### config.mk
export PLATFORM = ihp-sg13g2
export DESIGN_NAME = hazard_md_ctrl
export DESIGN_NICKNAME = d
export VERILOG_FILES = /design/src/rtl/hazard_md_ctrl.sv
export SDC_FILE = /design/constraint.sdc
export NUM_CORES = 1
export LEC_CHECK = 0
export BUFFER_PORTS_ARGS = -buffer_cell sg13g2_buf_4
export CORE_UTILIZATION = 35
export CTS_BUF_LIST = sg13g2_buf_8
export DETAILED_ROUTE_END_ITERATION = 8
export SETUP_SLACK_MARGIN = 0.1
export SYNTH_ARGS = -nofsm -noshare
export SYNTH_HDL_FRONTEND = slang
export SYNTH_SLANG_ARGS = --single-unit
### constraint.sdc
create_clock -name clk -period 4 [get_ports clk]
set_clock_uncertainty 0.05 [all_clocks]
set_input_delay 0.6 -clock clk [delete_from_list [all_inputs] [get_ports clk]]
set_output_delay 0.6 -clock clk [all_outputs]
set_load 0.02 [all_outputs]
### src/rtl/hazard_md_ctrl.sv
// hazard_md_ctrl: Tuse/Tnew stall and forwarding control with HI/LO busy tracking and stall counter
module hazard_md_ctrl #(
    parameter int AW          = 5,
    parameter int TW          = 3,
    parameter int MULT_CYCLES = 5,
    parameter int DIV_CYCLES  = 10,
    parameter int CNT_W       = 16
) (
    input  logic             clk,
    input  logic             reset_n,
    input  logic [AW-1:0]    rs_D,
    input  logic [AW-1:0]    rt_D,
    input  logic [TW-1:0]    tuse_rs_D,
    input  logic [TW-1:0]    tuse_rt_D,
    input  logic             md_use_D,
    input  logic [AW-1:0]    rs_E,
    input  logic [AW-1:0]    rt_E,
    input  logic [AW-1:0]    a3_E,
    input  logic [AW-1:0]    a3_M,
    input  logic [AW-1:0]    a3_W,
    input  logic [TW-1:0]    tnew_E,
    input  logic [TW-1:0]    tnew_M,
    input  logic             md_start_E,
    input  logic             md_div_E,
    input  logic [AW-1:0]    rt_M,
    output logic [1:0]       fwd_d_rs,
    output logic [1:0]       fwd_d_rt,
    output logic [1:0]       fwd_e_rs,
    output logic [1:0]       fwd_e_rt,
    output logic [1:0]       fwd_m_rt,
    output logic             stall,
    output logic             pc_en,
    output logic             fd_en,
    output logic             de_clr,
    output logic             md_busy,
    output logic [CNT_W-1:0] stall_cnt
);
    localparam int MAXC = (MULT_CYCLES > DIV_CYCLES) ? MULT_CYCLES : DIV_CYCLES;
    localparam int BW   = $clog2(MAXC + 1);

    logic [BW-1:0] md_cnt;
    logic          data_stall;

    // register $0 is never a real producer
    function automatic logic hit(input logic [AW-1:0] a3, input logic [AW-1:0] s);
        return a3 != '0 && a3 == s;
    endfunction

    // nearest matching stage decides; an unready winner yields 0 rather than an older value
    function automatic logic [1:0] sel_d(input logic [AW-1:0] s);
        return hit(a3_E, s) ? (tnew_E == '0 ? 2'd1 : 2'd0) :
               hit(a3_M, s) ? (tnew_M == '0 ? 2'd2 : 2'd0) :
               hit(a3_W, s) ? 2'd3 : 2'd0;
    endfunction

    function automatic logic [1:0] sel_e(input logic [AW-1:0] s);
        return hit(a3_M, s) ? (tnew_M == '0 ? 2'd2 : 2'd0) :
               hit(a3_W, s) ? 2'd3 : 2'd0;
    endfunction

    function automatic logic need_stall(input logic [AW-1:0] s, input logic [TW-1:0] tuse);
        return (hit(a3_E, s) && tnew_E > tuse) || (hit(a3_M, s) && tnew_M > tuse);
    endfunction

    assign fwd_d_rs   = sel_d(rs_D);
    assign fwd_d_rt   = sel_d(rt_D);
    assign fwd_e_rs   = sel_e(rs_E);
    assign fwd_e_rt   = sel_e(rt_E);
    assign fwd_m_rt   = hit(a3_W, rt_M) ? 2'd3 : 2'd0;
    assign data_stall = need_stall(rs_D, tuse_rs_D) || need_stall(rt_D, tuse_rt_D);
    assign md_busy    = md_start_E || md_cnt != '0;
    assign stall      = data_stall || (md_use_D && md_busy);
    assign pc_en      = ~stall;
    assign fd_en      = ~stall;
    assign de_clr     = stall;

    // busy countdown: the start cycle itself is covered by md_start_E, so load N-1
    always_ff @(posedge clk or negedge reset_n) begin
        if (!reset_n)
            md_cnt <= '0;
        else if (md_start_E)
            md_cnt <= md_div_E ? BW'(DIV_CYCLES - 1) : BW'(MULT_CYCLES - 1);
        else if (md_cnt != '0)
            md_cnt <= md_cnt - 1'b1;
    end

    // saturating count of stalled cycles
    always_ff @(posedge clk or negedge reset_n) begin
        if (!reset_n)
            stall_cnt <= '0;
        else if (stall && stall_cnt != '1)
            stall_cnt <= stall_cnt + 1'b1;
    end
endmodule

=== Word level (Yosys, flattened, before mapping) ===
Cells that the tools add are included.

* Flip-flop bits (word level): 20
* Input bits: 57
* Output and inout bits: 31
* Word-level logic and storage cells: 66

* Add/subtract/negate cells: 2
* Magnitude comparators: 4
* Equality and inequality tests: 12
* Mux-type cells: 16
* Bitwise operators: 1
* Reductions and logical operators: 29

{| class="wikitable"
|+ Operator list
! kind !! number
|-
| $eq 5x5->1 || 11
|-
| $mux 2 || 12
|-
| $logic_and 1x1->1 || 17
|-
| $add 16x1->16 const B || 1
|-
| $ne 16x16->1 const B || 1
|-
| $reduce_bool 5->1 || 3
|-
| $gt 3x3->1 || 4
|-
| $mux 4 || 3
|-
| $logic_not 3->1 || 2
|-
| $logic_or 1x1->1 || 5
|-
| $reduce_bool 4->1 || 1
|-
| $sub 4x1->4 const B || 1
|-
| $reduce_bool 2->1 || 1
|-
| $mux 1 || 1
|-
| $not 1->1 || 1
|}

=== Logic depth before layout (Yosys ltp) ===
Gate-level depths: netlist of the first run.

* Depth after elaboration: 7
* Gate-level depth with buffers: 9
* Mapped depth without buffers: 7

=== Worst setup path before layout of the first run ===
No wires, ideal clock.

* Path kind: input to output
* Start point: input a3_E[2]
* End point: output pc_en
* Arrival time: 1.635 ns
* Required time: 3.350 ns
* Setup slack: 1.715 ns
* Stages: 8
* Path buffers: 2
* Path through: nor4_1 > nor2b_1 > nor4_2 > a22oi_1 > nand3_1 > buf_1 > inv_1 > buf_1

* Longest elaborated chain between the ends: 7
* Elaborated cells between the ends (all ways): 12
* Classes of those cells: 2 x eq/ne; 1 x bitwise; 9 x reduce/logical

{| class="wikitable"
|+ RTL lines
! item !! line !! RTL
|-
| from (decl) || 18 || <nowiki>input logic [AW-1:0] a3_E,</nowiki>
|-
| $eq 5x5->1 or $reduce_bool 5->1 (tied branches) || 46 || <nowiki>return a3 != '0 && a3 == s;</nowiki>
|-
| $logic_and 1x1->1 || 46 ||
|-
| $logic_and 1x1->1 || 62 || <nowiki>return (hit(a3_E, s) && tnew_E > tuse) || (hit(a3_M, s) && tnew_M > tuse);</nowiki>
|-
| $logic_or 1x1->1 || 62 ||
|-
| $logic_or 1x1->1 * || 70 || <nowiki>assign data_stall = need_stall(rs_D, tuse_rs_D) || need_stall(rt_D, tuse_rt_D);</nowiki>
|-
| $logic_or 1x1->1 * || 72 || <nowiki>assign stall = data_stall || (md_use_D && md_busy);</nowiki>
|-
| via de_clr || 34 || <nowiki>output logic de_clr,</nowiki>
|-
| $not 1->1 * || -- ||
|-
| to (decl) || 32 || <nowiki>output logic pc_en,</nowiki>
|}

The timed path passes the listed nets; every way through them passes the cells marked *.

=== Worst setup path after layout of the first run ===
* Start point: input a3_M[1]
* End point: output pc_en

* Longest elaborated chain between the ends: 7
* Elaborated cells between the ends (all ways): 12
* Classes of those cells: 2 x eq/ne; 1 x bitwise; 9 x reduce/logical

{| class="wikitable"
|+ RTL lines
! item !! line !! RTL
|-
| from (decl) || 19 || <nowiki>input logic [AW-1:0] a3_M,</nowiki>
|-
| $eq 5x5->1 or $reduce_bool 5->1 (tied branches) || 46 ||
|-
| $logic_and 1x1->1 || 46 ||
|-
| $logic_and 1x1->1 || 62 ||
|-
| $logic_or 1x1->1 || 62 ||
|-
| $logic_or 1x1->1 * || 70 ||
|-
| $logic_or 1x1->1 * || 72 ||
|-
| $not 1->1 * || 73 || <nowiki>assign pc_en = ~stall;</nowiki>
|}

Mark *: on every way between the ends. The rest lies on a longest branch, timed or not.

==> flow_summary.toml, run 1 <==
[sta]
drv_fanout = 0
tightest_slew_ps = 400
fin_crit_sh = 0.570
slew_headroom = 0.841
fmaxAchievable_mhz = 438
setup_viol = 0
slew_viol_final = 0
rsz0062_at_grt = "false"
setup_tns_ps = 0
hold_viol = 0
fin_crit_ps = 2280

[floorplan]
rows = 25
initial_core_util = 0.364
die_w_microns = 133
io_pins = 88
n_tap_cell = 0
die_area_sq_mm = 0.0177
core_region_area_sq_mm = 0.00921
die_h_microns = 133

[power]
power_leakage_nw = 317
switching_share = 0.238
power_switching_mw = 0.165
seqPwrFrac = 0.502
clkPwrFrac = 0.206
pwr-share-comb = 0.293
ir_drop_mv = 1.76
powerDensity_mw_per_mm2 = 148
p_int_mw = 0.525

[cts]
postCtsSetupBuffers = 0
cts_tree = "built"
cts.clk_slew.worst_paths_ps = 30
cts-root-buf = "buf_8"
cts_buffer_depth = 2
postCtsResizedCells = 0
htreeDepth = 2
numClockSinks = 20
cts_made_buffers = 5
cts_hold_buf = 0
clock_latency_ps = 140

[run]
cap_violations = 0

[finish]
syn_to_final_growth_pct = 39.1
mostFrequentLayoutCell = "buf_4"
finish.instance_area_sq_mm = 0.00467
fill_cells = 544
drive_gt1_frac = 0.322
fin_nets = 370
num_antenna_cells = 0
layout_common_cells = "buf_4 (87), xnor2_1 (37), xor2_1 (24)"

[worst_setup_path]
startpoint_type = "primary input"
worstSetupPathType = "in -> out"
cp-end-kind = "output pin"
path_max_fanout = 5
cp.required_ps = 3350
arrival_ps = 1630

[global_routing]
grt_pass1_vias = 1941
grt_usage = 0.0646
gr-total-overflow = 0
grt_max_degree = 9
antenna_found_initial = 0
grt_pass1_wl_microns = 12800

[synth]
syn_area_sq_mm = 0.00335
synth_top_area_frac = 0.292
ys_ff_latch = 20
synth.area.top_cells = "dfrbpq_1 (29%), xnor2_1 (16%), xor2_1 (10%)"
synth_area_per_cell_sq_um = 14.9
synth.lib_cells_used.distinct = 31
ys.flop_type = "dfrbpq_1"
synth_top_area_cell = "dfrbpq_1"
syn_inst = 225
seq_area_frac_synth = 0.292
synth_warnings = 1
synthesis.nets = 282

[route]
wl_metal3_microns = 3550
wirelength_microns = 8120
via_per_inst = 5.54
vias = 1724
first_iter_violations = 70
route.top_layer_used = "Metal3"
metal4_length_microns = 0
drc_errors = 0
wl_per_cell_microns = 26.1
drt_pass1_iterations = 4
final_antenna_net_count = 0
wl_metal2_microns = 4570

[outcome]
outcome = "finished, final reports clean"

[placement]
gp_congestion = 0.595
hpwl_microns = 6940
placed_area_sq_mm = 0.00455
numPortBuffers = 87

[worst_hold_path]
hold_class = "reg -> reg"
[state kept, by name (all words and copies together), names as in the netlist]
| name | flops |
|---|---|
| stall_cnt | 16 |
| md_cnt | 4 |
[cell families (layout without fill, tap and decap cells)]
logic type                after synthesis  in the layout  share of synthesized area
AOI/OAI and AO/OA                      27             27                     0.0838
buffers and inverters                  18            104                     0.0433
xor gates and xnor gates               61             61                      0.264
and+or+nand+nor                        91             91                      0.274
DFF                                    20             20                      0.292
muxes                                   8              8                     0.0433
[metrics by stage]
step | util | instances | hold WS [ps] | setup slack, ps | power [mW]
after floorplan | - | 225 | 241 | 1710 | 0.444
after global placement | 0.494 | 306 | 233 | 1730 | 0.552
after detailed placement | 0.494 | 306 | 239 | 1720 | 0.554
after CTS | 0.507 | 311 | 249 | 1710 | 0.696
after global routing | 0.507 | 311 | 257 | 1560 | 0.723
final | 0.507 | 311 | 242 | 1720 | 0.690
[worst paths after layout]
| check | slack, ps | endpoint | cells past startpoint | start |
|---|---|---|---|---|
| setup / recovery | 1720 | pc_en | 8 | a3_M[1] |
| hold / removal | 240 | stall_cnt[4] | 1 | stall_cnt[4] |
| setup reg to reg | 2420 | stall_cnt[6] | 8 | md_cnt[1] |
| hold reg to reg | 240 | stall_cnt[4] | 1 | stall_cnt[4] |
| max in group asynchronous | 2990 | stall_cnt[7] | 2 | reset_n |
| min in group asynchronous | 610 | stall_cnt[10] | 1 | reset_n |
[layer usage]
| metal | global-route usage | up-vias |
|---|---|---|
| Metal1 | - | 971 |
| Metal4 | 0 | 0 |
| Metal5 | 0 | - |
| Metal3 | 0.103 | 0 |
| Metal2 | 0.163 | 753 |
[worst max-delay path, stage by stage]
cell and delay (ps):
buf_4 80, nor4_1 150, nor2b_2 200, nor4_2 90, a22oi_1 90, nand3_1 210, inv_1 100, buf_4 120
[power groups by stage]
| stage | clock network (mW) | registers, mW | logic [mW] |
|---|---|---|---|
| floorplan | 0 | 0.360 | 0.0846 |
| global placement | 0 | 0.349 | 0.203 |
| detailed placement | 0 | 0.349 | 0.205 |
| CTS | 0.143 | 0.347 | 0.206 |
| global route | 0.153 | 0.351 | 0.220 |
| finish | 0.142 | 0.346 | 0.202 |
[synth_stat cells (all sizes together) (4+ instances only)]
master / number
mux2: 8
xnor2: 37
buf: 12
dfrbpq: 20
nor2: 4
nor2b: 12
nor4: 14
nand2b: 5
a221oi: 4
xor2: 24
inv: 6
and3: 6
nand3: 19
o21ai: 4
nand2: 14
a21oi: 14
and2: 5
[area by class of cell]
cell class                      instances  area, sq um  share of cell area
Clock buffer                            5          118              0.0253
Inverter                                6         32.7             0.00700
Multi-Input combinational cell        187         2230               0.478
Sequential cell                        20          980               0.210
Timing Repair Buffer                   93         1310               0.280
(Power assumes the default switching activity.)
==> inputs of run 2 (changes only) <==
--- a/config.mk
+++ b/config.mk
@@ -5,6 +5,7 @@
 export SDC_FILE = /design/constraint.sdc
 export NUM_CORES = 1
 export LEC_CHECK = 0
+export ABC_AREA = 1
 export BUFFER_PORTS_ARGS = -buffer_cell sg13g2_buf_4
 export CORE_UTILIZATION = 35
 export CTS_BUF_LIST = sg13g2_buf_8
==> constraint.sdc (replaced) <==
create_clock -name clk -period 2.1 [get_ports clk]
set_clock_uncertainty 0.05 [all_clocks]
set_input_delay 0.315 -clock clk [delete_from_list [all_inputs] [get_ports clk]]
set_output_delay 0.315 -clock clk [all_outputs]
set_load 0.02 [all_outputs]
==> flow_summary.toml, run 2 <==
[finish]
top_register = "stall_cnt"
fin_nets = 410
reg.largest.list = "stall_cnt (16), md_cnt (4)"
utilization = 0.515
syn_to_final_growth_pct = 40.2
layout_common_cells = "buf_4 (87), xnor2_1 (43), nand2_1 (28)"
mostFrequentLayoutCell = "buf_4"
largest_reg_flops = 16
drive_gt1_frac = 0.288
instances_no_fill = 351
num_antenna_cells = 0

[sta]
setup_tns_ps = 0
hold_viol = 0
rsz0062_at_grt = "false"
fin_crit_ps = 1790
slew_headroom = 0.890
fin_ws_ps = 310
fin_hold_ws_ps = 239
drv_fanout = 0
tightest_slew_ps = 276
slew_viol_final = 0
fmaxAchievable_mhz = 559
fin_crit_sh = 0.853
setup_viol = 0

[route]
drt_pass1_iterations = 4
via_per_inst = 5.34
wl_per_cell_microns = 23.3
final_antenna_net_count = 0
drc_errors = 0
vias = 1876
first_iter_violations = 93
wirelength_microns = 8190

[global_routing]
use_metal2 = 0.146
gr-total-overflow = 0
top_usage_layer = "Metal2"
antenna_found_initial = 0
grt_max_degree = 9
grt_usage = 0.0637
grt_pass1_vias = 2021
use_metal3 = 0.112
grt_pass1_wl_microns = 12700
metal4_usage = 0

[placement]
placed_cells = 339
numPortBuffers = 87
hpwl_microns = 7160
post-place-ws_ps = 204
gp_congestion = 0.569

[floorplan]
rows = 25
io_pins = 88
die_h_microns = 134
initial_core_util = 0.368
core_region_area_sq_mm = 0.00930
n_tap_cell = 0
die_area_sq_mm = 0.0179
die_w_microns = 134

[worst_setup_path]
r2r_end = "stall_cnt[2]"
rrSetupSlack_ps = 310
path_max_fanout = 8
cp.required_ps = 2060
startpoint_type = "flip-flop"
r2r_start = "stall_cnt[0]"
worstSetupPathType = "reg -> reg"
arrival_ps = 1750
cp-end-kind = "flip-flop"
reg2reg_depth = 11

[synth]
synth_top_area_cell = "dfrbpq_1"
synth_warnings = 1
syn_inst = 256
synth_area_per_cell_sq_um = 13.4
synth.lib_cells_used.distinct = 27
yosys-top-cells-count = "xnor2_1 (43), nand2_1 (28), o21ai_1 (26)"
synthesis.nets = 313
synth_top_area_frac = 0.287
seq_area_frac_synth = 0.287
synth.area.top_cells = "dfrbpq_1 (29%), xnor2_1 (18%), xor2_1 (9.8%)"
ys.flop_type = "dfrbpq_1"
syn_area_sq_mm = 0.00342
yosysMostFrequentCell = "xnor2_1"
ys_ff_latch = 20

[worst_hold_path]
holdPathStages = 2
hold_class = "reg -> reg"
hold_start = "md_cnt[3]"
holdPathEnd = "md_cnt[3]"

[power]
power_leakage_nw = 314
ir_drop_mv = 3.04
powerDensity_mw_per_mm2 = 270

[cts]
clock_latency_ps = 140
cts.clk_slew.worst_paths_ps = 30
numClockSinks = 20
cts_made_buffers = 5
cts_tree = "built"
cts_buffer_depth = 2
cts-root-buf = "buf_8"
htreeDepth = 2

[outcome]
outcome = "finished, final reports clean"

[run]
cap_violations = 0
[run 2: report_power, final]
part / switching [mW] / internal (mW)
Clock: 0.0872 / 0.175
Combinational: 0.190 / 0.209
Sequential: 0.0406 / 0.595
[run 2: how the worst max path moves through the flow]
stage            startpoint           end  cells after the start
3_3_place_gp   stall_cnt[0]  stall_cnt[1]                     11
4_1_cts        stall_cnt[0]  stall_cnt[1]                     11
3_5_place_dp   stall_cnt[0]  stall_cnt[1]                     11
5_1_grt        stall_cnt[0]  stall_cnt[1]                     11
6_report       stall_cnt[0]  stall_cnt[2]                     11
2_1_floorplan     md_cnt[0]         pc_en                     12
[run 2: cells by family (layout without fill, tap and decap cells)]
| family | after synthesis | in the layout | share of synthesized area |
|---|---|---|---|
| AO/OA/AOI/OAI | 37 | 37 | 0.105 |
| flip-flops | 20 | 20 | 0.287 |
| XOR/XNOR | 66 | 66 | 0.280 |
| AND/OR/NAND/NOR | 100 | 100 | 0.260 |
| buffers and inverters | 33 | 128 | 0.0679 |
[run 2: layout make-up]
| class | count | area, sq um |
|---|---|---|
| Fill cell | 558 | 4510 |
| Multi-Input combinational cell | 203 | 2210 |
| Timing Repair Buffer | 100 | 1360 |
| Sequential cell | 20 | 980 |
| Inverter | 23 | 127 |
| Clock buffer | 5 | 118 |
[run 2: critical path, cell delays in order, from the launching register on]
cell      delay (ps)
dfrbpq_1         240
nand2_2           90
nor3_2           130
nand4_1          210
nor3_2           170
nand3_1          200
nor3_2           180
nand2b_2          70
nand2_2           70
buf_2            140
nand2_1           60
o21ai_1           40
[run 2: per-layer routing]
metal	up-vias	wire [microns]	share of wire
Metal5	-	0	0
Metal1	1047	-	-
Metal3	20	3960	0.48
Metal4	0	58	0.0071
Metal2	809	4160	0.51
[run 2: timing repair]
item | in CTS | in global routing
setup buffers | 0 | 7
endpoints found under the setup margin | 0 | 11
hold endpoints to repair | 0 | 0
resized for setup | 0 | 2
hold buffers | 0 | 0
[run 2: per-stage QoR]
stage | power (mW) | area, sq um
after floorplan | 0.852 | 3420
after global placement | 1.03 | 4620
after detailed placement | 1.04 | 4620
after CTS | 1.30 | 4740
after global routing | 1.36 | 4790
final | 1.30 | 4790
==> inputs of run 3 (changes only) <==
--- a/config.mk
+++ b/config.mk
@@ -7,6 +7,7 @@
 export LEC_CHECK = 0
 export ABC_AREA = 1
 export BUFFER_PORTS_ARGS = -buffer_cell sg13g2_buf_4
+export CORE_MARGIN = 20
 export CORE_UTILIZATION = 35
 export CTS_BUF_LIST = sg13g2_buf_8
 export DETAILED_ROUTE_END_ITERATION = 8
==> flow_summary.toml, run 3 (synthesized netlist as in run 2, its figures left out) <==
[cts]
cts_hold_buf = 0
numClockSinks = 20
htreeDepth = 2
cts_made_buffers = 5
cts_tree = "built"
postCtsResizedCells = 0
cts-root-buf = "buf_8"
postCtsSetupBuffers = 0
clock_latency_ps = 140
cts_buffer_depth = 2
cts.clk_slew.worst_paths_ps = 20

[floorplan]
initial_core_util = 0.368
rows = 25
die_area_sq_mm = 0.0193
die_w_microns = 139
core_region_area_sq_mm = 0.00930
io_pins = 88
n_tap_cell = 0
die_h_microns = 139

[route]
wirelength_microns = 8610
first_iter_violations = 75
via_per_inst = 5.35
wl_per_cell_microns = 24.9
drt_pass1_iterations = 4
vias = 1852
drc_errors = 0
final_antenna_net_count = 0

[worst_setup_path]
cpMaxStageDelayCell = "dfrbpq_1"
path_max_fanout = 8
max_stage_delay_ps = 230
arrival_ps = 1780
cp-end-kind = "flip-flop"
startpoint_type = "flip-flop"
worstSetupPathType = "reg -> reg"
path_cells = "nand2_2, nor3_2, nand4_1, buf_2, nor3_2, nand3_1, nor3_2, nand2b_2, nand2_2, buf_1, nand2_1, o21ai_1"
crit_family = "simple AND/OR/NAND/NOR gates"
path_buf_inv = 2
cp.required_ps = 2060
cpMostUsedCell = "nor3_2"

[finish]
utilization = 0.511
reg.largest.list = "stall_cnt (16), md_cnt (4)"
fin_nets = 405
num_antenna_cells = 0
drive_gt1_frac = 0.289
syn_to_final_growth_pct = 39.1
largest_reg_flops = 16
mostFrequentLayoutCell = "buf_4"
top_register = "stall_cnt"
layout_common_cells = "buf_4 (87), xnor2_1 (43), nand2_1 (28)"

[sta]
fin_hold_ws_ps = 240
tightest_slew_ps = 273
slew_viol_final = 0
rsz0062_at_grt = "false"
fmaxAchievable_mhz = 549
fin_crit_sh = 0.867
setup_tns_ps = 0
slew_headroom = 0.891
fin_crit_ps = 1820
setup_viol = 0
drv_fanout = 0
hold_viol = 0

[power]
power_leakage_nw = 318
power_mw = 1.30
powerDensity_mw_per_mm2 = 274
ir_drop_mv = 4.37

[outcome]
outcome = "finished, final reports clean"

[run]
cap_violations = 0

[global_routing]
grt_max_degree = 9
antenna_found_initial = 0
grt_pass1_wl_microns = 13500
grt_pass1_vias = 2042
grt_usage = 0.0619
gr-total-overflow = 0

[worst_hold_path]
hold_class = "reg -> reg"

[placement]
hpwl_microns = 7460
gp_congestion = 0.576
numPortBuffers = 87
run 3: changes by cell type in the layout (fill, tap and decap cells not counted):
cell   delta
buf_1     -4
buf_2     -1
run 3: worst paths after layout:
| path | startpoint | end | slack, ps | depth (start not counted) |
|---|---|---|---|---|
| max | stall_cnt[0] | stall_cnt[7] | 280 | 12 |
| max in group asynchronous | reset_n | stall_cnt[3] | 1170 | 3 |
| min | md_cnt[3] | md_cnt[3] | 240 | 2 |
| min reg2reg | md_cnt[3] | md_cnt[3] | 240 | 2 |
| min in group asynchronous | reset_n | stall_cnt[11] | 340 | 1 |
| max reg2reg | stall_cnt[0] | stall_cnt[7] | 280 | 12 |
run 3: final cells by class:
cell class / count / area, sq um
Clock buffer: 5 / 118
Fill cell: 558 / 4550
Inverter: 23 / 127
Multi-Input combinational cell: 203 / 2210
Sequential cell: 20 / 980
Timing Repair Buffer: 95 / 1320
run 3: power breakdown:
| part | internal (mW) | switching, mW | total [mW] |
|---|---|---|---|
| combinational | 0.207 | 0.190 | 0.397 |
| sequential | 0.595 | 0.0415 | 0.636 |
| clock | 0.175 | 0.0924 | 0.268 |
| total | 0.977 | 0.324 | 1.30 |
run 3: metal layers:
layer / share of wire / wire length [microns] / track usage / vias to the layer above
Metal1: - / - / - / 1042
Metal2: 0.53 / 4540 / 0.150 / 792
Metal3: 0.46 / 3970 / 0.103 / 18
Metal4: 0.011 / 92 / 0 / 0
Metal5: 0 / 0 / 0 / -
run 3: worst min-delay path, cell delays in order (launching register included):
cell      delay (ps)
dfrbpq_1         170
nand2_1           40
nand2_1           40
run 3: metrics by stage:
step | area, sq um | cells | setup slack, ps
global route | 4750 | 346 | 117
detailed placement | 4610 | 338 | 202
floorplan | 3420 | 256 | 420
CTS | 4730 | 343 | 192
finish | 4750 | 346 | 279
global placement | 4610 | 338 | 291
